**src/rtl/bus_pkg.sv**
```systemverilog
// Shared definitions for the bus write side: destination codes, bus width
// and the memory-write FSM state encoding.
package bus_pkg;

  localparam int BUS_W = 16;

  typedef enum logic [2:0] {
    DST_NONE = 3'd0,
    DST_R    = 3'd1,
    DST_DR   = 3'd2,
    DST_TR   = 3'd3,
    DST_PC   = 3'd4,
    DST_AC   = 3'd5,
    DST_AR   = 3'd6,
    DST_DM   = 3'd7
  } dst_e;

  typedef enum logic [1:0] {
    IDLE    = 2'd0,
    MEM_REQ = 2'd1,
    ABORT   = 2'd2
  } dm_state_e;

endpackage

```
**src/rtl/dm_write_fsm.sv**
```systemverilog
// Data-memory write handshake: holds dm_we until ack or timeout, then returns
// to IDLE (via a one-cycle ABORT with dm_err on timeout).
//
// state   | meaning
// IDLE    | accepting bus writes, wr_ready high
// MEM_REQ | dm_we held, waiting for dm_ack, timeout counting down
// ABORT   | timeout hit, dm_err pulses for one cycle
module dm_write_fsm
  import bus_pkg::*;
#(
  parameter int DM_TIMEOUT = 15
) (
  input  logic       clk,
  input  logic       rst,
  input  logic       start_i,
  input  logic [7:0] addr_i,
  input  logic [7:0] data_i,
  input  logic       dm_ack_i,
  output logic       wr_ready_o,
  output logic       dm_we_o,
  output logic [7:0] dm_addr_o,
  output logic [7:0] dm_wdata_o,
  output logic       dm_err_o
);

  localparam logic [7:0] TMO_LOAD = 8'(DM_TIMEOUT - 1);

  dm_state_e  state_q;
  logic [7:0] cnt_q;

  always_ff @(posedge clk or posedge rst) begin
    if (rst) begin
      state_q    <= IDLE;
      cnt_q      <= '0;
      wr_ready_o <= 1'b1;
      dm_we_o    <= 1'b0;
      dm_addr_o  <= '0;
      dm_wdata_o <= '0;
      dm_err_o   <= 1'b0;
    end else begin
      case (state_q)
        IDLE: begin
          if (start_i) begin
            state_q    <= MEM_REQ;
            cnt_q      <= TMO_LOAD;
            wr_ready_o <= 1'b0;
            dm_we_o    <= 1'b1;
            dm_addr_o  <= addr_i;
            dm_wdata_o <= data_i;
          end
        end
        MEM_REQ: begin
          // ack is checked first so a coincident ack beats the timeout
          if (dm_ack_i) begin
            state_q    <= IDLE;
            dm_we_o    <= 1'b0;
            wr_ready_o <= 1'b1;
          end else if (cnt_q == 8'd0) begin
            state_q  <= ABORT;
            dm_we_o  <= 1'b0;
            dm_err_o <= 1'b1;
          end else begin
            cnt_q <= cnt_q - 8'd1;
          end
        end
        ABORT: begin
          state_q    <= IDLE;
          dm_err_o   <= 1'b0;
          wr_ready_o <= 1'b1;
        end
        default: begin
          state_q    <= IDLE;
          dm_we_o    <= 1'b0;
          dm_err_o   <= 1'b0;
          wr_ready_o <= 1'b1;
        end
      endcase
    end
  end

endmodule

```
**src/rtl/bus_writer.sv**
```systemverilog
// Write end of the processor bus: register bank loads, micro-ops and the
// data-memory write handshake. BUS_WRITER_ZFLAG_EN adds the registered z flag.
module bus_writer
  import bus_pkg::*;
#(
  parameter int DM_TIMEOUT = 15
) (
  input  logic             clk,
  input  logic             rst,
  input  logic [BUS_W-1:0] busin,
  input  logic [2:0]       write_en,
  input  logic             wr_valid,
  output logic             wr_ready,
  input  logic             r_inc,
  input  logic             pc_inc,
  input  logic             ac_inc,
  input  logic             ac_clr,
  output logic [7:0]       r,
  output logic [7:0]       dr,
  output logic [15:0]      tr,
  output logic [7:0]       pc,
  output logic [15:0]      ac,
  output logic [7:0]       ar,
  output logic             dm_we,
  output logic [7:0]       dm_addr,
  output logic [7:0]       dm_wdata,
  input  logic             dm_ack,
  output logic             dm_err
`ifdef BUS_WRITER_ZFLAG_EN
  ,
  output logic             z
`endif
);

  logic [7:0]  r_q, r_d, dr_q, dr_d, pc_q, pc_d, ar_q, ar_d;
  logic [15:0] tr_q, tr_d, ac_q, ac_d;
  logic        xfer;

  assign xfer = wr_valid && wr_ready;

  // per-register priority: bus write, then clear, then increment
  always_comb begin
    r_d  = r_q;
    dr_d = dr_q;
    tr_d = tr_q;
    pc_d = pc_q;
    ac_d = ac_q;
    ar_d = ar_q;
    if (xfer && write_en == DST_R)       r_d = busin[7:0];
    else if (r_inc)                      r_d = r_q + 8'd1;
    if (xfer && write_en == DST_DR)      dr_d = busin[7:0];
    if (xfer && write_en == DST_TR)      tr_d = busin;
    if (xfer && write_en == DST_PC)      pc_d = busin[7:0];
    else if (pc_inc)                     pc_d = pc_q + 8'd1;
    if (xfer && write_en == DST_AC)      ac_d = busin;
    else if (ac_clr)                     ac_d = '0;
    else if (ac_inc)                     ac_d = ac_q + 16'd1;
    if (xfer && write_en == DST_AR)      ar_d = busin[7:0];
  end

  always_ff @(posedge clk or posedge rst) begin
    if (rst) begin
      r_q  <= '0;
      dr_q <= '0;
      tr_q <= '0;
      pc_q <= '0;
      ac_q <= '0;
      ar_q <= '0;
    end else begin
      r_q  <= r_d;
      dr_q <= dr_d;
      tr_q <= tr_d;
      pc_q <= pc_d;
      ac_q <= ac_d;
      ar_q <= ar_d;
    end
  end

  assign r  = r_q;
  assign dr = dr_q;
  assign tr = tr_q;
  assign pc = pc_q;
  assign ac = ac_q;
  assign ar = ar_q;

`ifdef BUS_WRITER_ZFLAG_EN
  logic z_q;
  logic ac_evt;

  assign ac_evt = (xfer && write_en == DST_AC) || ac_clr || ac_inc;

  always_ff @(posedge clk or posedge rst) begin
    if (rst)         z_q <= 1'b0;
    else if (ac_evt) z_q <= (ac_d == 16'd0);
  end

  assign z = z_q;
`endif

  dm_write_fsm #(
    .DM_TIMEOUT(DM_TIMEOUT)
  ) u_dm_fsm (
    .clk        (clk),
    .rst        (rst),
    .start_i    (xfer && write_en == DST_DM),
    .addr_i     (ar_q),
    .data_i     (busin[7:0]),
    .dm_ack_i   (dm_ack),
    .wr_ready_o (wr_ready),
    .dm_we_o    (dm_we),
    .dm_addr_o  (dm_addr),
    .dm_wdata_o (dm_wdata),
    .dm_err_o   (dm_err)
  );

endmodule

```
**config.mk**
```make
export PLATFORM = asap7
export DESIGN_NAME = bus_writer
export DESIGN_NICKNAME = d
export VERILOG_FILES = /design/src/rtl/bus_pkg.sv /design/src/rtl/dm_write_fsm.sv /design/src/rtl/bus_writer.sv
export SDC_FILE = /design/constraint.sdc
export NUM_CORES = 1
export LEC_CHECK = 0
export BUFFER_PORTS_ARGS = -buffer_cell BUFx3_ASAP7_75t_R
export CAP_MARGIN = 0
export CORE_MARGIN = 0.5
export CORE_UTILIZATION = 40
export CORNER = TC
export CTS_CLUSTER_DIAMETER = 5
export DETAILED_ROUTE_END_ITERATION = 8
export PLACE_DENSITY = 0.63
export RECOVER_POWER = 100
export REMOVE_ABC_BUFFERS = 1
export SLEW_MARGIN = 20
export SYNTH_ARGS = -nofsm -noshare
export SYNTH_HDL_FRONTEND = slang
export SYNTH_HIERARCHICAL = 1
export SYNTH_MINIMUM_KEEP_SIZE = 0
export SYNTH_SLANG_ARGS = --single-unit
```
**constraint.sdc**
```tcl
# times in ps, capacitances in fF
create_clock -name clk -period 572 [get_ports clk]
set_clock_uncertainty 20 [all_clocks]
set_input_delay 28.6 -clock clk [delete_from_list [all_inputs] [get_ports clk]]
set_output_delay 28.6 -clock clk [all_outputs]
set_load 1 [all_outputs]
```
* After elaboration in Yosys (flattened, before gate mapping)
Index checks and enable logic that the tools add are counted.
** Word-level totals
- Flip-flop bits (word level) :: 93
- Input bits :: 27
- Output and inout bits :: 83
- Word-level logic and storage cells :: 79
** Operators by class
- Add/sub/neg operators :: 4
- Equality and inequality tests :: 15
- Muxes and demuxes :: 25
- Bitwise operators :: 2
- Reductions and logical operators :: 20
** Operator list (count)
- $mux W8 :: 7
- $mux W16 :: 3
- $add A16 B1 Y16 const B :: 1
- $add A8 B1 Y8 const B :: 2
- $pmux W8 S2 :: 1
- $eq A3 B3 Y1 const B :: 4
- $logic_and A1 B1 Y1 :: 8
- $logic_not A8 Y1 :: 1
- $sub A8 B1 Y8 const B :: 1
- $mux W1 :: 7
- $eq A3 B2 Y1 const B :: 2
- $mux W2 :: 3
- $ne A2 B2 Y1 const B :: 3
- $reduce_and A2 Y1 :: 3
- $reduce_and A3 Y1 :: 2
- $reduce_bool A2 Y1 :: 3
- $ne A2 B1 Y1 const B :: 2
- $pmux W1 S2 :: 2
- $pmux W2 S2 :: 1
- $reduce_and A4 Y1 :: 1
- $eq A3 B1 Y1 const B :: 1
- $ne A3 B2 Y1 const B :: 1
- $pmux W1 S3 :: 1
- $reduce_bool A3 Y1 :: 1
- other kinds (4) :: 5

* Depth between registers and ports, before layout
Gate-level depths: netlist of run 1.
- Depth in word-level cells :: 4
- Gate-level depth with buffers :: 8
- Depth with buffers taken out :: 7

* By module
Netlist of run 1, hierarchy kept.
** By module, submodules not included
- bus_writer :: times used 1, cells an instance 366, area an instance 50.374 um^2, seq. area each 24.261 um^2
- dm_write_fsm :: times used 1, cells an instance 144, area an instance 20.791 um^2, seq. area each 10.993 um^2

* Worst setup path before layout of run 1
No wires, ideal clock.
- Path type :: register to register
- Start point :: register u_dm_fsm.wr_ready_o
- End point :: register u_dm_fsm.cnt_q[2]
- Setup time :: 20.5 ps
- Arrival :: 288.6 ps
- Data required time :: 531.5 ps
- Path slack :: 242.9 ps
- Cell stages (with the launch flop) :: 9
- Path buffers :: 2
- Clock period less this slack :: 329.1 ps
- Path through :: DFFASRHQNx1 INVx1 AND3x1 BUFx2 AND3x1 AND2x2 BUFx2 AO221x1 AND3x1
** Between the ends
- Cells in the longest elaborated chain, start to end :: 4
** RTL lines
- start, declared :: line dm_write_fsm.sv:19 : output logic wr_ready_o,
- start signal, assigned :: line dm_write_fsm.sv:35 : wr_ready_o <= 1'b1;
- start signal, assigned :: line dm_write_fsm.sv:46 : wr_ready_o <= 1'b0;
- start signal, assigned :: line dm_write_fsm.sv:57 : wr_ready_o <= 1'b1;
- $logic_and A1 B1 Y1 :: line bus_writer.sv:39 : assign xfer = wr_valid && wr_ready;
- $logic_and A1 B1 Y1 :: line bus_writer.sv:105 : .start_i (xfer && write_en == DST_DM),
- $ne A2 B1 Y1 (no line)
- $reduce_and A4 Y1 (no line)
- end signal, assigned :: line dm_write_fsm.sv:63 : cnt_q <= cnt_q - 8'd1;
- end, declared :: line dm_write_fsm.sv:29 : logic [7:0] cnt_q;
No other way between the ends.
A chain may end at the register's enable or synchronous reset.

* Worst setup path after layout of run 1
- Start point :: register u_dm_fsm.wr_ready_o
- End point :: register ac_q[8] (netlist: ac[8])
** Between the ends
- Cells in the longest elaborated chain, start to end :: 3
- Elaborated cells on any way between the ends :: 4
- Those cells by class :: mux (1); reduce/logical (3)
** RTL lines
- $logic_and A1 B1 Y1 * :: line bus_writer.sv:39
- $logic_and A1 B1 Y1 * :: line bus_writer.sv:55 : if (xfer && write_en == DST_AC) ac_d = busin;
- $reduce_bool A3 Y1 (no line) or $mux W16 (tied branches)
- end signal, assigned :: line bus_writer.sv:67 : ac_q <= '0;
- end signal, assigned :: line bus_writer.sv:74 : ac_q <= ac_d;
- end, declared :: line bus_writer.sv:36 : logic [15:0] tr_q, tr_d, ac_q, ac_d;
Every way passes the cells marked *; elsewhere a longest branch is shown, timed or not.

==> flow_summary_export.csv, run 1 <==
group,metric,value,unit
outcome,status,"finished, final reports clean",
critical_path,critPathLaunchType,"flop",
floorplanning,dieHeight,14.3,um
pwr,swShare,32.5,%
timing,fin_ws,114,ps
pwr,finalPower,0.000616,W
drt,drt-initial-drc-count,174,
pwr,vdd_drop_max,1.79,mV
layout,diodes,0,
floorplanning,boundaryPins,110,
floorplanning,start_util,40.5,%
grt,grt_pass1_wl,2600,um
clock_tree,clock-sinks,93,
critical_path,worstReg2RegEnd,"ac[8]$_DFFE_PP0P_",
clock_tree,root_buffer,"BUFx4",
drt,drtAntennaViolNets,0,
pwr,p_clk_share,18.4,%
synth,ys_warn_count,33,
timing,hold_viol,0,
place,dpl_worst_slack,137,ps
clock_tree,cts_tree,"done",
timing,rsz0062_at_grt,"false",
layout,fin_cells,876,
clock_tree,clock_path_buffers,2,
drt,avgRoutedWirePerCell,1.83,um
place,place_hpwl,1090,um
timing,slew_headroom,21.2,%
synth,avgSynthCellArea,0.140,sq um
pwr,power_density,6720,nW/um^2
synth,syn_area,71.2,sq um
floorplanning,dieWidth,14.3,um
clock_tree,clk_latency,66,ps
timing,fin_tns_setup,0,ps
drt,avgViaCountPerCell,6.37,
timing,setup_viol,0,
critical_path,arrival,488,ps
drt,vias,5581,
place,gp_congestion,0.564,
pwr,power_frac_seq,43.3,%
drt,drc,0,
grt,grt_overflow,0,
layout,fin_nets,801,
layout,syn_to_final_growth,28.7,%
synth,ys_seq_area_share,49.5,%
worst_hold_path,holdCritPathClass,"in2reg",
pwr,power.internal,0.000415,W
clock_tree,postCtsHoldBufs,65,
clock_tree,cts_post_setup_buffers_inserted,0,
layout,drive_gt1_share,39.8,%
worst_hold_path,hp-start,"ac_clr",
critical_path,worstRegToRegCells,8,
synth,synth_cell_types,35,
clock_tree,post_cts_resized,0,
pwr,comb_power_share,38.3,%
drt,wl,1600,um
timing,post-route-period-util,80.0,%
floorplanning,core,176,sq um
critical_path,regToRegStartpoint,"u_dm_fsm/wr_ready_o$_DFFE_PP1P_",
floorplanning,rows,49,
worst_hold_path,min_to,"ac[2]$_DFFE_PP0P_",
place,placedCellCount,790,
critical_path,critPathRequiredTime,602,ps
grt,grt_usage,9.74,%
critical_path,critical_path.max_fanout,22,
critical_path,regToRegSetupSlack,114,ps
worst_hold_path,min_path_cells,5,
timing,worst_pin_slew,252,ps
critical_path,endpoint_kind,"flop",
pwr,p_leak,66.8,nW
clock_tree,cts_made_buffers,9,
timing,fmax,2180,MHz
timing,period_minus_slack,458,ps
synth,ys_ff_latch,93,
clock_tree,clk_pin_slew_worst_paths,29,ps
clock_tree,h-tree-depth,3,
synth,synthCells,510,
place,portBuffers,109,
grt,grt_pass1_vias,5345,
pwr,power_switching,0.000200,W
timing,slew_viol_final,0,
run,cap_violations,0,
critical_path,crit_type,"reg2reg",
drt,firstDrtPassIters,4,
grt,grt_max_degree,53,
floorplanning,die-area,206,sq um
metrics by stage:
stage	hold WS, ps	utilization (%)	instance area, sq um
2_1_floorplan	15.2	-	73.6
3_3_place_gp	23.9	49.0	86.2
3_5_place_dp	24.4	49.0	86.2
4_1_cts	0.0177	52.7	92.6
5_1_grt	4.38	52.1	91.6
6_report	4.28	52.1	91.6
logic make-up after synthesis:
logic type	after synthesis	share of synthesized area, %
and+or+nand+nor	132	17.1
AOI/OAI and AO/OA	139	20.3
xor gates and xnor gates	19	4.30
DFF	93	49.5
buffers and inverters	125	8.65
other	2	0.123
worst max-delay path: stages, from the launching register on:
cell and delay, ps:
DFFASRHQNx1 68, INVx1 26, AND3x1 58, AND3x1 101
NOR3x1 64, BUFx2 36, AO21x1 24, AOI22x1 14
BUFx2 22
layout make-up:
type / instances / area (sq um)
clock inverter: 3 / 0.233
tie: 93 / 4.07
multi-input combinational: 290 / 29.5
inverter: 105 / 4.61
sequential: 93 / 35.3
tap: 98 / 2.86
timing repair buffer: 182 / 13.6
clock buffer: 12 / 1.44
fill: 1013 / 84.2
synth_stat cells:
cell type / count / area [sq um]
INVx1: 104 / 4.55
DFFASRHQNx1: 93 / 35.3
OA21x2: 59 / 6.02
AO21x1: 47 / 4.11
NAND2x1: 42 / 3.67
AND3x1: 21 / 1.84
AND2x2: 19 / 1.66
BUFx2: 18 / 1.31
XNOR2x2: 18 / 2.89
OR4x1: 14 / 1.43
OR3x1: 12 / 1.05
OAI21x1: 9 / 1.05
NOR2x1: 8 / 0.700
OR2x2: 8 / 0.700
AO32x1: 5 / 0.583
AO221x1: 3 / 0.437
AO22x1: 3 / 0.394
AOI21x1: 3 / 0.350
OA22x2: 3 / 0.437
AND4x1: 2 / 0.204
AOI22x1: 2 / 0.292
OA211x2: 2 / 0.233
OR4x2: 2 / 0.233
TIEHIx1: 2 / 0.0875
AND5x1: 1 / 0.117
AND5x2: 1 / 0.292
AO22x2: 1 / 0.146
AOI211x1: 1 / 0.175
AOI221x1: 1 / 0.204
BUFx3: 1 / 0.0875
BUFx6f: 1 / 0.146
INVx2: 1 / 0.0583
NOR3x1: 1 / 0.160
OR5x1: 1 / 0.117
XNOR2x1: 1 / 0.175
routing by layer:
metal  vias to the layer above  wire (um)  track usage (%)  part of all wire [%]
M7                           -          0                0                     0
M1                        2086          -                -                     -
M4                          81        137             2.40                   8.6
M2                        3081        608             22.3                    38
M5                           0         46             2.85                   2.9
M6                           0          0                0                     0
M3                         333        808             20.0                    50
power groups by stage:
stage	logic [W]	registers (W)	clock network (W)
floorplan	0.000160	0.000267	0
global placement	0.000238	0.000272	0
detailed placement	0.000240	0.000273	0
CTS	0.000251	0.000267	0.000115
global route	0.000248	0.000270	0.000121
finish	0.000235	0.000267	0.000113
state kept, by name, indices dropped and copies added, names as in the netlist:
signal and flops:
dr 8, r 8, u_dm_fsm/dm_we_o 1, u_dm_fsm/dm_addr_o 8
ar 8, ac 16, pc 8, u_dm_fsm/wr_ready_o 1
u_dm_fsm/dm_err_o 1, u_dm_fsm/dm_wdata_o 8, tr 16, u_dm_fsm/state_q 2
u_dm_fsm/cnt_q 8
cells in the final DEF, fill, tap and decap left out, types with 9 or more instances in the layout:
cell type / n
BUFx2: 157
TIEHIx1: 93
AND3x1: 21
OAI21x1: 9
INVx1: 104
NAND2x1: 42
OR3x1: 12
AND2x2: 19
OA21x2: 59
OR4x1: 14
AO21x1: 47
BUFx4: 9
BUFx3: 25
XNOR2x2: 18
DFFASRHQNx1: 93
how the worst max path moves through the flow:
stage,start,endpoint,slack (ps),cells after the start
final,u_dm_fsm/wr_ready_o$_DFFE_PP1P_,ac[8]$_DFFE_PP0P_,114,8
after global routing,u_dm_fsm/wr_ready_o$_DFFE_PP1P_,ac[8]$_DFFE_PP0P_,97,8
after CTS,u_dm_fsm/wr_ready_o$_DFFE_PP1P_,ac[8]$_DFFE_PP0P_,120,8
after detailed placement,u_dm_fsm/wr_ready_o$_DFFE_PP1P_,ac[5]$_DFFE_PP0P_,137,6
after global placement,u_dm_fsm/wr_ready_o$_DFFE_PP1P_,ac[5]$_DFFE_PP0P_,144,6
after floorplan,u_dm_fsm/wr_ready_o$_DFFE_PP1P_,ac[5]$_DFFE_PP0P_,191,6
No activity file was read; power rests on OpenSTA's default activity.
==> run 2, diff against run 1 <==
--- a/config.mk
+++ b/config.mk
@@ -5,6 +5,7 @@
 export SDC_FILE = /design/constraint.sdc
 export NUM_CORES = 1
 export LEC_CHECK = 0
+export ABC_AREA = 1
 export BUFFER_PORTS_ARGS = -buffer_cell BUFx3_ASAP7_75t_R
 export CAP_MARGIN = 0
 export CORE_MARGIN = 0.5
@@ -12,7 +13,7 @@
 export CORNER = TC
 export CTS_CLUSTER_DIAMETER = 5
 export DETAILED_ROUTE_END_ITERATION = 8
-export PLACE_DENSITY = 0.63
+export PLACE_DENSITY = 0.65
 export RECOVER_POWER = 100
 export REMOVE_ABC_BUFFERS = 1
 export SLEW_MARGIN = 20
==> constraint.sdc (replaced) <==
# times in ps, capacitances in fF
create_clock -name clk -period 420 [get_ports clk]
set_clock_uncertainty 20 [all_clocks]
set_input_delay 21 -clock clk [delete_from_list [all_inputs] [get_ports clk]]
set_output_delay 21 -clock clk [all_outputs]
set_load 1 [all_outputs]
==> run 2 against run 1 <==
Net effect: the flow now finishes with violations (slew limit); via count is 7.6% higher; critical endpoint is now u_dm_fsm/state_q[0]$_DFFE_PP0P_; routed wire length up 7.4%; first-iteration DRC count down 41%; core utilization is essentially flat; count of clock-buffer cells in the layout stayed put; global-route usage hardly changed; register-to-register slack lost 43 ps.
==> flow_summary_export.csv, run 2 <==
group,metric,value,unit
place,place_hpwl,1200,um
synth,ys_seq_area_share,45.0,%
floorplanning,die-area,225,sq um
critical_path,critPathMostFrequentCell,"INVx1",
floorplanning,dieWidth,15.0,um
critical_path,crit_type,"reg2reg",
timing,setup_viol,0,
synth,synth_common_cells,"INVx1 (103), DFFASRHQNx1 (93), NOR2x1 (88)",
synth,synth_area_leaders,"DFFASRHQNx1 (45%), NOR2x1 (9.8%), AO21x1 (6.9%), AOI21x1 (6.0%), INVx1 (5.8%)",
outcome,violations,"slew limit",
clock_tree,root_buffer,"BUFx4",
critical_path,crit_buf_inv,3,
layout,fin_nets,885,
pwr,p_clk_share,25.8,%
layout,final_common_cell,"BUFx2",
pwr,comb_power_share,30.5,%
layout,drive_gt1_share,31.5,%
drt,avgViaCountPerCell,6.22,
pwr,power.internal,0.000405,W
outcome,status,"finished, violations left",
floorplanning,dieHeight,15.0,um
synth,synth_top_area_share,45.0,%
critical_path,critical_path.cell_chain,"INVx1 > NAND3x2 > INVx1 > AND3x1 > AND3x2 > AOI21x1 > INVx1",
pwr,power_density,6180,nW/um^2
pwr,vdd_drop_max,2.15,mV
clock_tree,cts_post_setup_buffers_inserted,0,
timing,hold_ws,2.76,ps
pwr,swShare,34.4,%
layout,mostFrequentLayoutCells,"BUFx2 (170), INVx1 (108), DFFASRHQNx1 (93), TIEHIx1 (93), NOR2x1 (91)",
worst_hold_path,min_to,"pc[5]$_DFFE_PP0P_",
worst_hold_path,min_path_cells,5,
critical_path,critPathRequiredTime,442,ps
critical_path,arrival,371,ps
drt,avgRoutedWirePerCell,1.78,um
timing,post-route-period-util,83.0,%
layout,num-fill-cells,1095,
synth,ys_warn_count,33,
synth,ys_ff_latch,93,
worst_hold_path,holdCritPathClass,"in2reg",
pwr,power_switching,0.000212,W
clock_tree,h-tree-depth,3,
layout,diodes,0,
floorplanning,core,192,sq um
timing,fin_tns_setup,0,ps
layout,syn_to_final_growth,27.5,%
critical_path,slowest_stage,"AND3x2",
timing,slew_viol_final,41,
floorplanning,rows,51,
clock_tree,cts_tree,"done",
critical_path,endpoint_kind,"flop",
critical_path,regToRegStartpoint,"u_dm_fsm/wr_ready_o$_DFFE_PP1P_",
drt,drt-initial-drc-count,102,
critical_path,cpPeakStageDelay,66,ps
place,dpl_worst_slack,74.8,ps
critical_path,worstRegToRegCells,7,
floorplanning,boundaryPins,110,
timing,rsz0062_at_grt,"false",
place,place_area,93.4,sq um
grt,grt_max_degree,41,
layout,fin_util,52.1,%
grt,grt_pass1_wl,2810,um
drt,drtAntennaViolNets,0,
critical_path,regToRegSetupSlack,71,ps
drt,vias,6003,
floorplanning,start_util,40.8,%
layout,stdcell_area,99.9,sq um
clock_tree,cts_made_buffers,9,
synth,post-synth-top-count-cell,"INVx1",
timing,hold_viol,0,
critical_path,critical_path.max_fanout,18,
grt,grt_pass1_vias,5822,
clock_tree,clock_path_buffers,2,
critical_path,cp_top_family,"simple AND/OR/NAND/NOR gates",
place,portBuffers,109,
timing,fmax,2870,MHz
synth,syn_area,78.3,sq um
drt,drc,0,
synth,async_flop_share,100,%
worst_hold_path,hp-start,"busin[5]",
clock_tree,clock-sinks,93,
run,cap_violations,0,
synth,avgSynthCellArea,0.136,sq um
timing,worst_pin_slew,351,ps
synth,synthCells,578,
timing,fin_ws,71.2,ps
drt,wl,1720,um
critical_path,worstReg2RegEnd,"u_dm_fsm/state_q[0]$_DFFE_PP0P_",
timing,slew_headroom,-9.67,%
synth,synth_cell_types,36,
timing,period_minus_slack,349,ps
pwr,p_leak,78.6,nW
pwr,power_frac_seq,43.7,%
critical_path,critPathLaunchType,"flop",
clock_tree,clk_pin_slew_worst_paths,28,ps
grt,grt_overflow,0,
drt,firstDrtPassIters,4,
synth,synth_top_cell_by_area,"DFFASRHQNx1",
synth,synth-main-ff-cell,"DFFASRHQNx1",
place,gp_congestion,0.550,
grt,grt_usage,9.73,%
clock_tree,clk_latency,67,ps
## run 2: cell count changes after synthesis, moves of 10 or more
cell	before	now
AOI22x1	2	12
OA21x2	59	6
BUFx2	18	8
XNOR2x2	18	1
OR4x1	14	0
AO21x1	47	62
AND3x1	21	11
NOR2x1	8	88
AOI21x1	3	40
OAI21x1	9	28
## run 2: cell families (layout without fill, tap and decap cells)
| kind of cell | count (synthesis) | count (layout) | synth area share (%) |
|---|---|---|---|
| xor gates and xnor gates | 8 | 8 | 1.64 |
| other | 2 | 93 | 0.112 |
| buffers and inverters | 134 | 328 | 8.97 |
| and+or+nand+nor | 188 | 188 | 23.3 |
| AOI/OAI and AO/OA | 153 | 153 | 21.0 |
| DFF | 93 | 93 | 45.0 |
## run 2: tightest hold or removal path, stage by stage
cell     delay, ps
BUFx2           15
BUFx3           16
BUFx2           30
AOI22x1         16
OAI21x1          8
## run 2: area by class of cell
cell class              instances  area, sq um  area share (%)
clock buffers                  12         1.40            1.40
multi-input cells             349         35.8            35.8
clock inverters                 4        0.350           0.350
repair buffers                199         15.0            15.0
flip-flops and latches         93         35.3            35.3
tie cells                      93         4.07            4.07
well taps                     102         2.97            2.98
inverters                     113         5.06            5.06
## run 2: how the worst max path moves through the flow
stage | endpoint | depth (start not counted) | slack, ps | from
after detailed placement | u_dm_fsm/cnt_q[3]$_DFFE_PP0P_ | 8 | 75 | u_dm_fsm/wr_ready_o$_DFFE_PP1P_
after floorplan | u_dm_fsm/state_q[0]$_DFFE_PP0P_ | 7 | 59 | u_dm_fsm/wr_ready_o$_DFFE_PP1P_
after global routing | u_dm_fsm/state_q[0]$_DFFE_PP0P_ | 7 | 62 | u_dm_fsm/wr_ready_o$_DFFE_PP1P_
after CTS | u_dm_fsm/cnt_q[2]$_DFFE_PP0P_ | 8 | 75 | u_dm_fsm/wr_ready_o$_DFFE_PP1P_
after global placement | u_dm_fsm/cnt_q[2]$_DFFE_PP0P_ | 8 | 83 | u_dm_fsm/wr_ready_o$_DFFE_PP1P_
final | u_dm_fsm/state_q[0]$_DFFE_PP0P_ | 7 | 71 | u_dm_fsm/wr_ready_o$_DFFE_PP1P_
## run 2: what timing repair did
action | 4_1_cts | 5_1_grt
hold buffers | 81 | 5
hold endpoints to repair | 130 | 7
gates resized for setup | 0 | 0
## run 2: per-layer routing
metal / part of all wire, % / global-route usage (%) / wire (um)
M5: 2.9 / 2.89 / 50
M2: 38 / 22.6 / 650
M6: 0 / 0 / 0
M7: 0 / 0 / 0
M4: 8.6 / 2.71 / 147
M3: 51 / 19.5 / 870
## run 2: power groups by stage
stage	Sequential, W	Combinational, W	Clock [W]
after floorplan	0.000275	0.000120	0
after global placement	0.000277	0.000173	0
after detailed placement	0.000277	0.000175	0
after CTS	0.000270	0.000197	0.000162
after global routing	0.000272	0.000199	0.000169
final	0.000270	0.000188	0.000159
## run 2: through the flow
step | std cells | power, W
6_report | 965 | 0.000618
5_1_grt | 965 | 0.000640
4_1_cts | 960 | 0.000629
3_5_place_dp | 863 | 0.000453
3_3_place_gp | 863 | 0.000451
2_1_floorplan | 648 | 0.000394
==> run 3, diff against run 2 <==
--- a/config.mk
+++ b/config.mk
@@ -13,7 +13,7 @@
 export CORNER = TC
 export CTS_CLUSTER_DIAMETER = 5
 export DETAILED_ROUTE_END_ITERATION = 8
-export PLACE_DENSITY = 0.65
+export PLACE_DENSITY = 0.63
 export RECOVER_POWER = 100
 export REMOVE_ABC_BUFFERS = 1
 export SLEW_MARGIN = 20
==> constraint.sdc (replaced) <==
# times in ps, capacitances in fF
create_clock -name clk -period 330 [get_ports clk]
set_clock_uncertainty 20 [all_clocks]
set_input_delay 16.5 -clock clk [delete_from_list [all_inputs] [get_ports clk]]
set_output_delay 16.5 -clock clk [all_outputs]
set_load 1 [all_outputs]
==> run 3 against run 2 <==
Net effect: the flow now finishes without violations; count of clock-buffer cells in the layout is 1 lower; non-clock buffer count is 38 higher; largest cell class unchanged; core utilization increased by 1.5 points; cell area grew 2.9%; highest routed layer unchanged; worst setup slack got worse by 59 ps.
==> flow_summary_export.csv, run 3 (synthesis gave the netlist of run 2 again) <==
group,metric,value,unit
layout,diodes,0,
drt,vias,6116,
floorplanning,start_util,40.8,%
floorplanning,boundaryPins,110,
worst_hold_path,holdCritPathClass,"in2reg",
pwr,p_leak,82.5,nW
clock_tree,cts_post_setup_buffers_inserted,0,
timing,worst_pin_slew,163,ps
critical_path,critical_path.max_fanout,10,
drt,drtAntennaViolNets,0,
floorplanning,dieWidth,15.0,um
critical_path,critPathLaunchType,"flop",
run,cap_violations,0,
timing,hold_ws,9.35,ps
drt,drt-initial-drc-count,90,
layout,stdcell_area,103,sq um
clock_tree,clock-sinks,93,
pwr,vdd_drop_max,2.87,mV
pwr,power_density,7700,nW/um^2
timing,fin_ws,11.8,ps
clock_tree,clk_latency,68,ps
timing,slew_viol_final,0,
critical_path,critPathRequiredTime,359,ps
layout,num-fill-cells,1076,
clock_tree,root_buffer,"BUFx4",
clock_tree,cts_tree,"done",
timing,slew_headroom,49.0,%
critical_path,arrival,347,ps
clock_tree,clock_path_buffers,2,
drt,firstDrtPassIters,4,
grt,grt_pass1_wl,2790,um
place,place_hpwl,1200,um
clock_tree,clk_pin_slew_worst_paths,29,ps
layout,drive_gt1_share,34.4,%
floorplanning,die-area,225,sq um
floorplanning,rows,51,
grt,grt_overflow,0,
critical_path,crit_type,"reg2reg",
outcome,status,"finished, final reports clean",
grt,grt_usage,9.58,%
timing,post-route-period-util,96.4,%
grt,grt_max_degree,33,
drt,avgRoutedWirePerCell,1.72,um
floorplanning,core,192,sq um
place,portBuffers,109,
clock_tree,cts_made_buffers,9,
critical_path,endpoint_kind,"flop",
layout,final_common_cell,"BUFx2",
timing,setup_viol,0,
layout,syn_to_final_growth,31.3,%
drt,wl,1720,um
drt,avgViaCountPerCell,6.10,
place,place_area,94.2,sq um
layout,fin_nets,923,
layout,mostFrequentLayoutCells,"BUFx2 (205), INVx1 (107), DFFASRHQNx1 (93), TIEHIx1 (93), NOR2x1 (91)",
clock_tree,h-tree-depth,3,
timing,hold_viol,0,
timing,period_minus_slack,318,ps
timing,fmax,3140,MHz
floorplanning,dieHeight,15.0,um
grt,grt_pass1_vias,5885,
timing,rsz0062_at_grt,"false",
place,gp_congestion,0.564,
place,dpl_worst_slack,17.7,ps
drt,drc,0,
==> run 3: repair_timing <==
item,4_1_cts,5_1_grt
setup endpoints to repair,0,10
gates resized for setup,0,1
hold endpoints to repair,121,0
hold buffers,117,0
==> run 3: cell type report <==
cell class / count / area (sq um) / area share [%]
Clock inverter: 5 / 0.714 / 0.695
Multi-Input combinational cell: 349 / 35.6 / 34.6
Inverter: 113 / 5.07 / 4.93
Tie cell: 93 / 4.07 / 3.96
Timing Repair Buffer: 237 / 17.9 / 17.4
Tap cell: 102 / 2.97 / 2.89
Clock buffer: 11 / 1.20 / 1.16
Sequential cell: 93 / 35.3 / 34.3
==> run 3: final timing paths <==
check	from	endpoint	slack, ps	depth (start not counted)
hold / removal	ac_inc	ac[3]$_DFFE_PP0P_	9	6
setup reg to reg	u_dm_fsm/wr_ready_o$_DFFE_PP1P_	u_dm_fsm/cnt_q[3]$_DFFE_PP0P_	12	9
max in group asynchronous	rst	u_dm_fsm/cnt_q[5]$_DFFE_PP0P_	168	6
setup / recovery	u_dm_fsm/wr_ready_o$_DFFE_PP1P_	u_dm_fsm/cnt_q[3]$_DFFE_PP0P_	12	9
min in group asynchronous	rst	u_dm_fsm/dm_wdata_o[0]$_DFFE_PP0P_	12	5
hold reg to reg	u_dm_fsm/dm_we_o$_DFFE_PP0P_	u_dm_fsm/dm_we_o$_DFFE_PP0P_	38	1
==> run 3: through the flow <==
step	power [W]	instances	util [%]	TNS, ps
6_report	0.000792	1003	53.6	0
3_5_place_dp	0.000577	870	49.1	0
5_1_grt	0.000819	1003	53.6	0
2_1_floorplan	0.000502	648	-	-370
4_1_cts	0.000808	1003	54.6	0
3_3_place_gp	0.000574	870	49.1	0
==> run 3: metal layers <==
layer / part of all wire [%] / wire length [um] / vias up / GRT usage, %
M7: 0 / 0 / - / 0
M6: 0 / 0 / 0 / 0
M5: 3.3 / 56 / 0 / 3.22
M4: 7.3 / 125 / 77 / 2.31
M3: 49 / 847 / 320 / 18.7
M2: 40 / 693 / 3375 / 22.9
M1: - / - / 2344 / -
==> run 3: where the power goes <==
part,switching [W],internal (W)
Clock,0.000126,0.0000746
Sequential,0.0000315,0.000312
Combinational,0.000122,0.000125
Total,0.000280,0.000512
==> run 3: critical path, cell delays in order (launching register included) <==
cell and delay, ps:
DFFASRHQNx1 65, INVx2 22, NAND3x2 17, INVx1 14, AND3x1 25, BUFx2 20
AND3x2 47, BUFx3 39, OAI21x1 14, NAND2x1 14
